--- config.mk ---
export PLATFORM = ihp-sg13g2
export DESIGN_NAME = bmp_stream_loader
export DESIGN_NICKNAME = d
export VERILOG_FILES = /design/src/rtl/bmp_stream_loader.sv
export SDC_FILE = /design/constraint.sdc
export NUM_CORES = 1
export LEC_CHECK = 0
export ABC_AREA = 1
export BUFFER_PORTS_ARGS = -buffer_cell sg13g2_buf_2
export CAP_MARGIN = 15
export CELL_PAD_IN_SITES_DETAIL_PLACEMENT = 0
export CELL_PAD_IN_SITES_GLOBAL_PLACEMENT = 1
export CORE_UTILIZATION = 53
export DETAILED_ROUTE_END_ITERATION = 16
export PLACE_DENSITY = 0.95
export SYNTH_ARGS = -nofsm -noshare
export SYNTH_HDL_FRONTEND = slang
export SYNTH_HIERARCHICAL = 1
export SYNTH_SLANG_ARGS = --single-unit
--- constraint.sdc ---
create_clock -name clk_sys -period 10.8 [get_ports clk_sys]
set_clock_uncertainty 0.1 [all_clocks]
set_input_delay 1.62 -clock clk_sys [delete_from_list [all_inputs] [get_ports clk_sys]]
set_output_delay 1.62 -clock clk_sys [all_outputs]
set_load 0.02 [all_outputs]
--- src/rtl/bmp_stream_loader.sv ---
// Parses a BMP download from data_io and writes its pixel bytes to sdram port1 as 16-bit words.
// One write in flight at a time; pushes are never stalled, so a full queue drops the word and flags bmp_error.

module bmp_stream_fifo #(
  parameter int W     = 8,
  parameter int DEPTH = 4
) (
  input  logic         clk_sys,
  input  logic         reset_n,
  input  logic         clr,
  input  logic         push_vld,
  input  logic [W-1:0] push_dat,
  input  logic         pop_vld,
  output logic [W-1:0] head_dat,
  output logic [W-1:0] next_dat,
  output logic         empty,
  output logic         full,
  output logic         two_plus
);
  localparam int AW = $clog2(DEPTH);

  logic [W-1:0]  mem [DEPTH];
  logic [AW:0]   wr_ptr;
  logic [AW:0]   rd_ptr;
  logic [AW:0]   occ;
  logic [AW-1:0] rd_nxt;
  logic          do_push;
  logic          do_pop;

  assign occ      = wr_ptr - rd_ptr;
  assign empty    = (occ == '0);
  assign full     = (occ == (AW+1)'(DEPTH));
  assign two_plus = (occ >= (AW+1)'(2));
  assign do_pop   = pop_vld && !empty;
  // a push into a full queue still lands when the head leaves in the same cycle
  assign do_push  = push_vld && (!full || do_pop);
  assign rd_nxt   = rd_ptr[AW-1:0] + AW'(1);
  assign head_dat = mem[rd_ptr[AW-1:0]];
  assign next_dat = mem[rd_nxt];

  always_ff @(posedge clk_sys or negedge reset_n) begin
    if (!reset_n) begin
      wr_ptr <= '0;
      rd_ptr <= '0;
    end else if (clr) begin
      wr_ptr <= '0;
      rd_ptr <= '0;
    end else begin
      if (do_push) wr_ptr <= wr_ptr + (AW+1)'(1);
      if (do_pop)  rd_ptr <= rd_ptr + (AW+1)'(1);
    end
  end

  always_ff @(posedge clk_sys) begin
    if (do_push) mem[wr_ptr[AW-1:0]] <= push_dat;
  end
endmodule

module bmp_stream_loader #(
  parameter int ADDR_W     = 23,
  parameter int FIFO_DEPTH = 4,
  parameter int HDR_MIN    = 30
) (
  input  logic              clk_sys,
  input  logic              reset_n,
  input  logic              ioctl_download,
  input  logic              ioctl_wr,
  input  logic [24:0]       ioctl_addr,
  input  logic [7:0]        ioctl_dout,
  output logic              mem_req,
  input  logic              mem_ack,
  output logic [ADDR_W-1:0] mem_a,
  output logic [15:0]       mem_d,
  output logic [1:0]        mem_ds,
  output logic              mem_we,
  output logic [23:0]       data_start,
  output logic [15:0]       bmp_width,
  output logic [15:0]       bmp_height,
  output logic              bmp_loaded,
  output logic              bmp_error
);
  typedef enum logic [2:0] {
    S_IDLE, S_HEADER, S_PIXELS, S_DRAIN, S_DONE, S_ERROR
  } state_t;

  typedef struct packed {
    logic [ADDR_W-1:0] addr;
    logic [15:0]       dat;
    logic [1:0]        ds;
  } wr_ent_t;

  state_t      state;
  state_t      state_nxt;
  logic        dl_q;
  logic        wr_q;
  logic        dl_rise;
  logic        dl_fall;
  logic        take;
  logic        addr_err;
  logic        hdr_byte;
  logic        hdr_err;
  logic        hdr_done;
  logic        pix_byte;
  logic        in_rng;
  logic        pix_push;
  logic        flush_push;
  logic        push_vld;
  logic        ovf;
  logic [24:0] byte_cnt;
  logic [24:0] off;
  logic [31:0] off_w;
  logic [31:0] limit;
  logic [31:0] area;
  logic [7:0]  bpp_lo;

  logic              pend_vld;
  logic [7:0]        pend_dat;
  logic [ADDR_W-1:0] pend_addr;

  wr_ent_t push_dat;
  wr_ent_t head_dat;
  wr_ent_t next_dat;
  wr_ent_t issue_dat;
  logic    q_empty;
  logic    q_full;
  logic    q_two_plus;
  logic    ack_eq;
  logic    hd_issued;
  logic    pop;
  logic    issue;
  logic    issue_en;

  assign dl_rise  = ioctl_download && !dl_q;
  assign dl_fall  = !ioctl_download && dl_q;
  assign take     = ioctl_wr && !wr_q && ioctl_download && !dl_rise &&
                    (state == S_HEADER || state == S_PIXELS);
  assign addr_err = take && (ioctl_addr != byte_cnt);
  assign hdr_byte = take && (state == S_HEADER) && !addr_err;
  assign hdr_done = hdr_byte && (byte_cnt == 25'd29) && !hdr_err;
  assign pix_byte = take && (state == S_PIXELS) && !addr_err;

  assign off    = ioctl_addr - {1'b0, data_start};
  assign off_w  = {7'b0, off};
  assign in_rng = (ioctl_addr >= {1'b0, data_start}) && (off_w < limit);
  assign area   = 32'(bmp_width) * 32'(bmp_height);

  assign pix_push   = pix_byte && in_rng && off[0];
  assign flush_push = dl_fall && (state == S_PIXELS) && pend_vld;
  assign push_vld   = pix_push || flush_push;

  always_comb begin
    hdr_err = 1'b0;
    case (byte_cnt)
      25'd0:                  hdr_err = (ioctl_dout != 8'h42);
      25'd1:                  hdr_err = (ioctl_dout != 8'h4D);
      25'd13, 25'd24, 25'd25: hdr_err = (ioctl_dout != 8'h00);
      25'd29:                 hdr_err = ({ioctl_dout, bpp_lo} != 16'd32) ||
                                        (data_start < 24'(HDR_MIN));
      default:                hdr_err = 1'b0;
    endcase
  end

  always_comb begin
    push_dat = '0;
    if (pix_push) begin
      push_dat.addr = off_w[ADDR_W:1];
      push_dat.dat  = {ioctl_dout, pend_dat};
      push_dat.ds   = 2'b11;
    end else begin
      push_dat.addr = pend_addr;
      push_dat.dat  = {8'h00, pend_dat};
      push_dat.ds   = 2'b01;
    end
  end

  bmp_stream_fifo #(
    .W     ($bits(wr_ent_t)),
    .DEPTH (FIFO_DEPTH)
  ) u_fifo (
    .clk_sys  (clk_sys),
    .reset_n  (reset_n),
    .clr      (dl_rise),
    .push_vld (push_vld),
    .push_dat (push_dat),
    .pop_vld  (pop),
    .head_dat (head_dat),
    .next_dat (next_dat),
    .empty    (q_empty),
    .full     (q_full),
    .two_plus (q_two_plus)
  );

  // the head stays queued until acked; on that ack the next entry can go out at once
  assign ack_eq    = (mem_req == mem_ack);
  assign pop       = hd_issued && ack_eq;
  assign ovf       = push_vld && q_full && !pop;
  assign issue     = issue_en && ack_eq && !dl_rise && (hd_issued ? q_two_plus : !q_empty);
  assign issue_dat = hd_issued ? next_dat : head_dat;

  always_ff @(posedge clk_sys or negedge reset_n) begin
    if (!reset_n) begin
      dl_q       <= 1'b0;
      wr_q       <= 1'b0;
      byte_cnt   <= '0;
      data_start <= '0;
      bmp_width  <= '0;
      bmp_height <= '0;
      bpp_lo     <= '0;
      limit      <= '0;
      pend_vld   <= 1'b0;
      pend_dat   <= '0;
      pend_addr  <= '0;
    end else begin
      dl_q <= ioctl_download;
      wr_q <= ioctl_wr;
      if (dl_rise) begin
        byte_cnt   <= '0;
        data_start <= '0;
        bmp_width  <= '0;
        bmp_height <= '0;
        bpp_lo     <= '0;
        limit      <= '0;
        pend_vld   <= 1'b0;
      end else begin
        if (take) byte_cnt <= byte_cnt + 25'd1;
        if (hdr_byte) begin
          case (byte_cnt)
            25'd10:  data_start[7:0]   <= ioctl_dout;
            25'd11:  data_start[15:8]  <= ioctl_dout;
            25'd12:  data_start[23:16] <= ioctl_dout;
            25'd18:  bmp_width[7:0]    <= ioctl_dout;
            25'd19:  bmp_width[15:8]   <= ioctl_dout;
            25'd22:  bmp_height[7:0]   <= ioctl_dout;
            25'd23:  bmp_height[15:8]  <= ioctl_dout;
            25'd28:  bpp_lo            <= ioctl_dout;
            default: ;
          endcase
        end
        if (hdr_done) limit <= area << 2;
        if (pix_push || flush_push) begin
          pend_vld <= 1'b0;
        end else if (pix_byte && in_rng && !off[0]) begin
          pend_vld  <= 1'b1;
          pend_dat  <= ioctl_dout;
          pend_addr <= off_w[ADDR_W:1];
        end
      end
    end
  end

  always_ff @(posedge clk_sys or negedge reset_n) begin
    if (!reset_n) begin
      mem_req   <= 1'b0;
      mem_we    <= 1'b0;
      mem_a     <= '0;
      mem_d     <= '0;
      mem_ds    <= '0;
      hd_issued <= 1'b0;
    end else if (issue) begin
      mem_a     <= issue_dat.addr;
      mem_d     <= issue_dat.dat;
      mem_ds    <= issue_dat.ds;
      mem_req   <= ~mem_req;
      mem_we    <= 1'b1;
      hd_issued <= 1'b1;
    end else begin
      if (ack_eq) mem_we <= 1'b0;
      if (pop || dl_rise) hd_issued <= 1'b0;
    end
  end

  always_ff @(posedge clk_sys or negedge reset_n) begin
    if (!reset_n) state <= S_IDLE;
    else          state <= state_nxt;
  end

  always_comb begin
    state_nxt = state;
    if (dl_rise) begin
      state_nxt = S_HEADER;
    end else begin
      case (state)
        S_HEADER: begin
          if (addr_err || (hdr_byte && hdr_err) || dl_fall) state_nxt = S_ERROR;
          else if (hdr_done)                                state_nxt = S_PIXELS;
        end
        S_PIXELS: begin
          if (addr_err || ovf) state_nxt = S_ERROR;
          else if (dl_fall)    state_nxt = S_DRAIN;
        end
        S_DRAIN: begin
          if (q_empty && ack_eq) state_nxt = S_DONE;
        end
        default: state_nxt = state;
      endcase
    end
  end

  always_comb begin
    bmp_loaded = (state == S_DONE);
    bmp_error  = (state == S_ERROR);
    issue_en   = (state != S_ERROR);
  end
endmodule
# == After elaboration in Yosys (flattened, before gate mapping) ==
# Memories as Yosys holds them, arrays and structs flattened.
# Cells that the tools add are included.
# totals
register_bits,208
output_inout_bits,101
n_memories,1
wordCells,189
mem_bits_rw,164
input_bits,38
# classes
n_eq_ne,28
muxes,44
reduce_logical,78
n_lt_le_gt_ge,4
bitwise,3
add_sub_neg,6
n_mul,1
# mem_list
memory,words,width,read_ports,rd_clocked_by_memory_dff,wr,line,source
u_fifo.mem,4,41,2,0,1,22,logic [W-1:0] mem [DEPTH];
# ops
operator,count
equality test 25 x 5 -> 1 bit (second input constant),8
equality test 25 x 4 -> 1 bit (second input constant),4
2-to-1 mux 41 bit,2
2-to-1 mux 8 bit,10
2-to-1 mux 16 bit,4
2-to-1 mux 32 bit,2
2-to-1 mux 25 bit,2
2-to-1 mux 24 bit,2
< comparator 25 x 32 -> 1 bit,1
multiplier 16 x 16 -> 30 bit,1
2-to-1 mux 3 bit,10
nonzero test 2 bit,15
logical AND 1 bit,29
adder 25 x 1 -> 25 bit (second input constant),1
equality test 25 x 1 -> 1 bit (second input constant),1
>= comparator 25 x 24 -> 1 bit,1
logical NOT 25 bit,1
inequality test 25 bit,1
subtractor 25 x 24 -> 25 bit,1
< comparator 24 x 5 -> 1 bit (second input constant),1
inequality test 16 x 6 -> 1 bit (second input constant),1
inequality test 8 x 7 -> 1 bit (second input constant),2
AND reduction 2 bit,8
logical NOT 1 bit,10
22 further kinds,46

# == Logic depth before layout (Yosys ltp) ==
# Gate-level depths: netlist (run 1).
# logic_depth
word_depth,17
depth_mapped,49
depth_no_buf,48

# == Cells and area by module ==
# The synthesis (run 1) kept the hierarchy.
# by_module_without_submodules
module,cells_per_inst,seq_area_each_um2,n_inst,area_each_um2
bmp_stream_loader,3147,9797.8,1,36699.1
bmp_stream_fifo,1095,8328.1,1,18348.3

# == Worst setup path after synthesis (run 1) ==
# No wires, ideal clock.
# synth_timing
path_kind,in2reg
startpoint,in ioctl_addr[1]
endpoint,mem u_fifo/mem[0][0] (netlist bit)
setup_ps,120
cell_stages,42
path_slack_ps,5984
t_required_ps,10580
path_buffers,4
arrival_ps,4595
path_cell_list,xor2_1 -> nor2_1 -> a21oi_1 -> nor2b_1 -> a21oi_1 -> nand2_1 -> nand2_2 -> a21oi_1 -> a21oi_1 -> o21ai_1 -> nand2_1 -> a21oi_1 -> nand3b_1 -> nand2_1 -> nand2_1 -> nand2_1 -> nand2_1 -> nand2_1 -> [... 6 more ...] -> nand2_1 -> nand2_1 -> nand2_1 -> nand2_1 -> inv_1 -> nand2b_1 -> nand2_1 -> nor2_1 -> nand2_1 -> nand2b_2 -> nand3_1 -> buf_4 -> nand2_2 -> buf_2 -> buf_1 -> buf_1 -> nand4_1 -> nand2_2
# synth_between
elab_chain_len,10
word_cells_on_any_way,14
cone_classes,add/sub (1); order compare (2); eq/ne (1); mux (2); reduce/logical (8)
# synth_rtl
element,line,source
"start, declared",68,"input logic [24:0] ioctl_addr,"
"parallel branches: the longest is 4 deep, another holds < comparator 25 x 32 -> 1 bit",-,
logical AND 1 bit * (2 in a row),147,assign pix_push = pix_byte && in_rng && off[0];
logical OR 1 bit *,149,assign push_vld = pix_push || flush_push;
via push_vld,107,logic push_vld;
logical AND 1 bit *,36,assign do_push = push_vld && (!full || do_pop);
2-to-1 mux 1 bit *,55,if (do_push) mem[wr_ptr[AW-1:0]] <= push_dat;
2-to-1 mux 1 bit (not written as such) *,55,
"end, declared",22,
# Mark *: on every way through the listed nets, which the timed path passes.

# == Final worst setup path (run 1) ==
# layout_timing
startpoint,in ioctl_addr[1]
endpoint,mem u_fifo/mem[3][27] (netlist bit)
# The elaborated chain is that of the path after synthesis.

==> results of run 1 <==
final cells by class:
type / instances / area, sq um
clock buffer: 58 / 2630
inverter: 375 / 2090
sequential: 370 / 18100
fill: 5813 / 43100
tie: 168 / 1220
multi-input combinational: 3227 / 31300
timing repair buffer: 456 / 3560
synthesized netlist by cell type, types with 2 or more instances:
| cell | instances |
|---|---|
| nor2_1 | 318 |
| a21oi_1 | 203 |
| nor3_1 | 42 |
| xnor2_1 | 210 |
| nor4_1 | 13 |
| nand2_1 | 761 |
| buf_1 | 153 |
| a21o_1 | 32 |
| a21oi_2 | 3 |
| inv_2 | 18 |
| buf_4 | 28 |
| buf_8 | 31 |
| tiehi | 2 |
| nor2_2 | 7 |
| dfrbpq_1 | 370 |
| and2_1 | 44 |
| nand2b_2 | 6 |
| inv_1 | 354 |
| a221oi_1 | 5 |
| buf_2 | 36 |
| a22oi_1 | 185 |
| xor2_1 | 218 |
| nor2b_1 | 73 |
| and3_1 | 2 |
| buf_16 | 20 |
| nand2_2 | 407 |
| o21ai_1 | 245 |
| inv_4 | 3 |
| nand2b_1 | 113 |
| nand3_1 | 145 |
| nand3b_1 | 16 |
| nand4_1 | 177 |
critical path: cells and delay by family:
family | cells | cell delay [ns]
simple gates | 30 | 2.30
buf+inv | 8 | 1.25
compound gates | 6 | 0.69
xor+xnor | 1 | 0.11
stage by stage:
stage | util, % | hold slack, ns | power [mW]
2_1_floorplan | - | 0.167 | 3.42
3_3_place_gp | 55.2 | 0.178 | 3.72
3_5_place_dp | 55.2 | 0.181 | 3.75
4_1_cts | 57.7 | 0.189 | 4.95
5_1_grt | 57.7 | 0.201 | 5.20
6_report | 57.7 | 0.184 | 4.94
per-layer routing:
metal / part of all wire (%) / global-route usage [%] / vias to the layer above / wire, um
Metal1: - / - / 14700 / -
Metal4: 4.2 / 0.278 / 12 / 4800
Metal5: 0.094 / 0 / - / 107
Metal3: 46 / 19.3 / 664 / 52100
Metal2: 50 / 27.0 / 12500 / 57000
report_power, final:
group / internal [mW] / switching [mW]
Sequential: 1.97 / 0.0559
Clock: 0.781 / 0.414
Combinational: 0.683 / 1.04
Total: 3.43 / 1.51
flip-flops by register name (all words and copies together) (netlist names):
signal / count
u_fifo/wr_ptr: 3
state: 3
byte_cnt: 25
wr_q: 1
mem_a: 23
u_fifo/rd_ptr: 3
dl_q: 1
mem_d: 16
limit: 30
hd_issued: 1
mem_we: 1
bpp_lo: 8
pend_dat: 8
bmp_width: 16
mem_ds: 2
data_start: 24
u_fifo/mem: 164
pend_vld: 1
bmp_height: 16
pend_addr: 23
mem_req: 1
how the worst max path moves through the flow:
stage                        from                 to  slack, ns  cells after the start
global placement    ioctl_addr[1]  u_fifo/mem[3][27]       4.88                     45
global route        ioctl_addr[1]  u_fifo/mem[3][27]       4.42                     45
detailed placement  ioctl_addr[1]  u_fifo/mem[2][27]       4.77                     45
CTS                 ioctl_addr[1]  u_fifo/mem[3][27]       5.05                     45
finish              ioctl_addr[1]  u_fifo/mem[3][27]       4.89                     45
floorplan           ioctl_addr[1]   u_fifo/mem[0][0]       5.98                     42
kinds of logic after synthesis:
| group | after synthesis |
|---|---|
| DFF | 370 |
| and+or+nand+nor | 2126 |
| buffers and inverters | 643 |
| AOI/OAI and AO/OA | 673 |
| other | 2 |
| xor gates and xnor gates | 428 |
==> qor.csv, run 1 <==
metric;value;unit
status;complete, no violations;
Skew-Pair Late Insertion Delay;0.29;ns
drt total wl;114000;um
min-delay src;mem_a[5];
Post-CTS Setup Bufs;0;
design area;59000;sq um
simple-gate share of the synthesized area;33.7;%
Slew headroom;77.3;%
Die Wd;357;um
endpoints failing setup;0;
endpoint type of the worst setup path;flip-flop;
multiplexer share of the synthesized area;0;%
starting density of the core;53.9;%
largest net degree at the start of global routing;9;
CTS tree;built;
Main synth FF type;dfrbpq_1;
count of input and output buffers;138;
most frequent CP cell;nand2_1;
final worst slack;4.89;ns
Compound-Gate Fraction of Synth Area;12.0;%
Avg WL per Cell;24.5;um
most frequent cells in the layout;nand2_1, nand2_2, dfrbpq_1, inv_1;
Pre-Repair DR Iteration Count;5;
period utilization;54.7;%
GR Util All Layers;11.5;%
Synth Instances;4242;
Worst-path clk slew;0.02;ns
initial antenna violation count;0;
Max Fclk;169;MHz
Final Wtd Congestion;0.570;
first-pass GRT wire length;178000;um
main combinational cell family by area after synthesis;simple AND/OR/NAND/NOR gates;
top post-synthesis cells by area;dfrbpq_1, nand2_1, nand2_2;
post-CTS sizing;0;
well tap count;0;
area grow syn2layout;7.11;%
reg-to-reg endpoint;u_fifo/mem[3][27];
Synth Cell Area;55100;sq um
Worst R2R Start;data_start[1];
Crit path largest cell delay;0.20;ns
Vias/cell;5.99;
Max clock buf depth;3;
commonest non-fill, non-tap cell in the layout;nand2_1;
TritonCTS Buffers;56;
maxcap violations;0;
Ports;139;
Setup TNS Final;0;ns
GRT overflow;0;
Hold Crit Endpoint;mem_a[5];
Worst EP arrival;5.96;ns
number of DRC markers in iteration 0;1592;
hold_buf cts;0;
Root Buffer;buf_16;
crit-path max FO;8;
standard-cell row count;84;
vias in the first global route;27200;
Die ar.;128000;sq um
Non-Filler Instances;4654;
Worst-Margin Slew;0.570;ns
hpwl dp;92700;um
Yosys top cell by area;dfrbpq_1;
Max Slew Vio Count;0;
dpl cell area;56300;sq um
CORE AREA;102000;sq um
Seq cells post-synth;370;
crit path kind;in2reg;
Die Ht;357;um
RSZ-0062 raised after global routing;false;
placement-stage worst setup slack;4.77;ns
leakage power;2970;nW
TritonCTS sink count;370;
post-synthesis xor/xnor area fraction;11.3;%
htree depth;3;
post-synthesis sequential area ratio;32.9;%
class of the worst hold path;reg2reg;
startpoint types;input pin;
fin crit period;5.91;ns
max-fanout violation count;0;
nets@finish;4692;
share of cells above drive strength 1;13.8;%
pwr dens;83.8;nW/um^2
Avg Cell Area, Syn;13.0;sq um
R2R cell count;44;
Post-Place Cells;4596;
Residual DRC;0;
diodes inserted;0;
Final Hold Vio Count;0;
maximum VDD drop;3.78;mV
yosys warns;4;
Max stage delay cell, worst path;nand3_1;
DRT antenna net count;0;
hold path cells;2;
Synth cell types;34;
share of the synthesized area in the top cell type;32.9;%
via count;27900;
slack of the worst reg-to-reg path;6.05;ns
Critical Path RT;10.86;ns
Note: power is estimated with default switching activity, not from simulation.
==> inputs of run 2 (changes only) <==
Settings changed: CORE_UTILIZATION 53 to 45, PLACE_DENSITY 0.95 to 0.9.
Clock period 10.8 ns to 5.4 ns, I/O delays scaled along.
==> qor.csv, run 2 (synthesized netlist as in run 1, its figures left out) <==
metric;value;unit
status;complete, no violations;
Crit path largest cell delay;0.19;ns
first-pass GRT wire length;181000;um
max-fanout violation count;0;
TritonCTS Buffers;56;
well tap count;0;
Root Buffer;buf_16;
Critical Path RT;5.46;ns
endpoint type of the worst setup path;flip-flop;
RSZ-0062 raised after global routing;false;
Worst-Margin Slew;0.614;ns
TritonCTS sink count;370;
period utilization;87.8;%
Setup TNS Final;0;ns
share of cells above drive strength 1;14.0;%
hold_buf cts;0;
Die Wd;385;um
Post-CTS Setup Bufs;0;
crit path kind;in2reg;
max FFs per register;164;
placement-stage worst setup slack;0.450;ns
maxcap violations;0;
Total Power;9.97;mW
final worst slack;0.660;ns
crit-path max FO;8;
leakage power;4170;nW
pwr dens;169;nW/um^2
area grow syn2layout;7.20;%
Max clock buf depth;3;
maximum VDD drop;6.21;mV
Final Hold Vio Count;0;
register area;18100;sq um
fin crit period;4.74;ns
Max Fclk;211;MHz
htree depth;3;
Die ar.;148000;sq um
GRT overflow;0;
fillcell total;7361;
Worst-path clk slew;0.02;ns
area occupied by multi-input gates;31300;sq um
Residual DRC;0;
vias in the first global route;27200;
most frequent cells in the layout;nand2_1, nand2_2, dfrbpq_1, inv_1, nor2_1;
Max stage delay cell, worst path;buf_1;
diodes inserted;0;
hpwl dp;95000;um
Worst EP arrival;4.80;ns
design area;59000;sq um
number of DRC markers in iteration 0;1500;
Pre-Repair DR Iteration Count;4;
Vias/cell;6.02;
standard-cell row count;92;
GR Util All Layers;10.1;%
Post-Place Cells;4599;
CORE AREA;122000;sq um
CTS tree;built;
drt total wl;117000;um
endpoints failing setup;0;
initial antenna violation count;0;
post-CTS sizing;0;
starting density of the core;45.3;%
Slew headroom;75.5;%
startpoint types;input pin;
commonest non-fill, non-tap cell in the layout;nand2_1;
Ports;139;
Max Slew Vio Count;0;
Skew-Pair Late Insertion Delay;0.29;ns
dpl cell area;56400;sq um
via count;28000;
nets@finish;4695;
Avg WL per Cell;25.1;um
count of input and output buffers;138;
Die Ht;385;um
DRT antenna net count;0;
Final Core Density;48.6;%
Final Wtd Congestion;0.521;
class of the worst hold path;reg2reg;
Non-Filler Instances;4657;
largest net degree at the start of global routing;9;
WHS;0.184;ns
most frequent CP cell;nand2_1;
run 2: final cells by class:
type / count / share of cell area [%]
flip-flops and latches: 370 / 30.7
tie cells: 168 / 2.07
inverters: 375 / 3.54
repair buffers: 459 / 6.12
multi-input cells: 3227 / 53.1
clock buffers: 58 / 4.46
run 2: worst max-delay path, delay by kind of cell:
family,cells,cell delay (ns)
and+or+nand+nor,30,2.18
buffers and inverters,7,1.02
AOI/OAI and AO/OA,6,0.68
xor gates and xnor gates,1,0.11
run 2: path summary, 6_finish.rpt:
| kind | startpoint | endpoint | slack [ns] | cells after the start |
|---|---|---|---|---|
| worst max-delay path | ioctl_addr[1] | u_fifo/mem[2][8] | 0.66 | 44 |
| worst min-delay path | mem_d[4] | mem_d[4] | 0.18 | 2 |
| worst max register to register | data_start[1] | u_fifo/mem[2][8] | 0.94 | 43 |
| worst min register to register | mem_d[4] | mem_d[4] | 0.18 | 2 |
| max in group asynchronous | reset_n | limit[7] | 3.35 | 6 |
| min in group asynchronous | reset_n | u_fifo/rd_ptr[0] | 0.68 | 1 |
run 2: per-layer routing:
metal	track usage [%]	vias up	wire [um]
Metal1	-	14700	-
Metal2	24.7	12700	61200
Metal3	16.2	647	51500
Metal4	0.119	4	4300
Metal5	0	-	39
run 2: power by group:
group          internal (mW)  switching (mW)  total, mW
registers               3.94           0.119       4.06
clock network           1.56           0.839       2.40
logic                   1.37            2.14       3.51
==> inputs of run 3 (changes only) <==
Settings changed: ABC_AREA 1 to not set, CORE_MARGIN set to 20, CORE_UTILIZATION 45 to 46, RECOVER_POWER set to 50.
==> qor.csv, run 3 <==
metric;value;unit
status;complete, no violations;
Worst path top cell family by delay;compound AO/OA/AOI/OAI gates;
endpoint type of the worst setup path;flip-flop;
share of the synthesized area in the top cell type;32.6;%
Max stage delay cell, worst path;nor4_1;
Yosys top cell by area;dfrbpq_1;
commonest non-fill, non-tap cell in the layout;nand2_1;
most frequent cells in the layout;nand2_1, buf_1, xnor2_1, dfrbpq_1, o21ai_1;
clock network power share;37.6;%
first-pass GRT wire length;177000;um
fin crit period;4.97;ns
Buf/Inv on CP;5;
internal power;5.37;mW
Post-CTS Setup Bufs;0;
Die Ht;388;um
Max Slew Vio Count;0;
Critical Path RT;5.46;ns
Main synth FF type;dfrbpq_1;
Final Wtd Congestion;0.488;
share of cells above drive strength 1;3.84;%
endpoints failing setup;0;
Crit path largest cell delay;0.31;ns
diodes inserted;0;
Final Core Density;49.7;%
Metal2 wire length;60000;um
CORE AREA;120000;sq um
period utilization;92.1;%
well tap count;0;
Comb power frac;3.3;%
Worst-path clk slew;0.02;ns
Synth Cell Area;55700;sq um
wire length on Metal3;51500;um
TritonCTS sink count;370;
Total Power;6.36;mW
post-synthesis sequential area ratio;32.6;%
max FFs per register;164;
vias in the first global route;25800;
GRT overflow;0;
dpl cell area;56900;sq um
WHS;0.182;ns
initial antenna violation count;0;
number of DRC markers in iteration 0;1427;
Worst-Margin Slew;0.826;ns
Max Fclk;201;MHz
post-synthesis xor/xnor area fraction;13.6;%
Vias/cell;6.43;
count leader, synth;nand2_1;
class of the worst hold path;reg2reg;
Synth cell types;41;
crit path kind;in2reg;
htree depth;3;
CTS tree;built;
drt total wl;116000;um
hold path cells;2;
Synth Instances;3824;
nets@finish;4149;
maxcap violations;0;
leakage power;4050;nW
Ports;139;
simple-gate share of the synthesized area;22.3;%
starting density of the core;46.6;%
Pre-Repair DR Iteration Count;5;
multiplexer share of the synthesized area;11.9;%
main combinational cell family by area after synthesis;simple AND/OR/NAND/NOR gates;
Metal4 wire len;4450;um
crit-path max FO;8;
area occupied by multi-input gates;33700;sq um
Slew headroom;67.0;%
Seq cells post-synth;370;
GR Util All Layers;9.74;%
fillcell total;6899;
TritonCTS Buffers;56;
standard-cell row count;91;
Flop pwr share;59.1;%
Residual DRC;0;
Worst EP arrival;5.03;ns
Setup TNS Final;0;ns
sw frac;15.5;%
hold_buf cts;0;
total net switching power;0.987;mW
R2R cell count;26;
Worst path depth;26;
Die Wd;388;um
register area;18100;sq um
Avg WL per Cell;28.2;um
largest net degree at the start of global routing;9;
DRT antenna net count;0;
via count;26500;
top post-synthesis cells by area;dfrbpq_1, xnor2_1, nand2_1;
max-fanout violation count;0;
area grow syn2layout;6.70;%
pwr dens;107;nW/um^2
startpoint types;input pin;
Die ar.;150000;sq um
post-CTS sizing;0;
Max clock buf depth;3;
design area;59400;sq um
hpwl dp;93200;um
most frequent CP cell;a221oi_1;
maximum VDD drop;2.78;mV
RSZ-0062 raised after global routing;false;
yosys warns;4;
Skew-Pair Late Insertion Delay;0.28;ns
Root Buffer;buf_16;
Avg Cell Area, Syn;14.6;sq um
list of most frequent post-synthesis cells;nand2_1, xnor2_1, dfrbpq_1;
Compound-Gate Fraction of Synth Area;12.7;%
Final Hold Vio Count;0;
count of input and output buffers;138;
-- run 3: area by class of cell --
| class | instances | area share (%) |
|---|---|---|
| clock buffer | 58 | 4.43 |
| tie | 168 | 2.05 |
| sequential | 370 | 30.5 |
| multi-input combinational | 2998 | 56.7 |
| timing repair buffer | 442 | 5.61 |
| inverter | 75 | 0.687 |
-- run 3: kinds of logic after synthesis --
kind of cell / count (synthesis)
buffers and inverters: 454
AOI/OAI and AO/OA: 721
xor gates and xnor gates: 521
other: 2
and+or+nand+nor: 1485
muxes: 271
DFF: 370
-- run 3: power by group through the flow --
| stage | clock network, mW | registers [mW] | logic [mW] |
|---|---|---|---|
| floorplan | 0 | 3.79 | 0.119 |
| global placement | 0 | 3.79 | 0.207 |
| detailed placement | 0 | 3.79 | 0.208 |
| CTS | 2.38 | 3.76 | 0.209 |
| global route | 2.48 | 3.76 | 0.231 |
| finish | 2.39 | 3.76 | 0.209 |
-- run 3: worst paths after layout --
kind,start,to,slack (ns)
setup / recovery,ioctl_addr[0],u_fifo/mem[2][21],0.43
hold reg to reg,pend_addr[16],pend_addr[16],0.18
hold / removal,pend_addr[16],pend_addr[16],0.18
min in group asynchronous,reset_n,pend_dat[0],0.85
max in group asynchronous,reset_n,bmp_height[15],3.03
setup reg to reg,bmp_width[2],limit[30],0.50
-- run 3: layer usage --
layer	vias to the layer above	GRT usage, %	share of wire, %
Metal5	-	0	0.0026
Metal4	2	0.126	3.8
Metal3	678	15.7	44
Metal2	12100	23.9	52
Metal1	13700	-	-
-- run 3: worst min-delay path: stages, from the launching register on --
cell	delay [ns]
dfrbpq_1	0.17
nand2_1	0.04
o21ai_1	0.04
-- run 3: stage by stage --
step | instances | setup slack (ns)
5_1_grt | 4111 | 0.0759
3_5_place_dp | 4051 | 0.251
4_1_cts | 4109 | 0.459
6_report | 4111 | 0.425
3_3_place_gp | 4051 | 0.368
2_1_floorplan | 3990 | 0.961
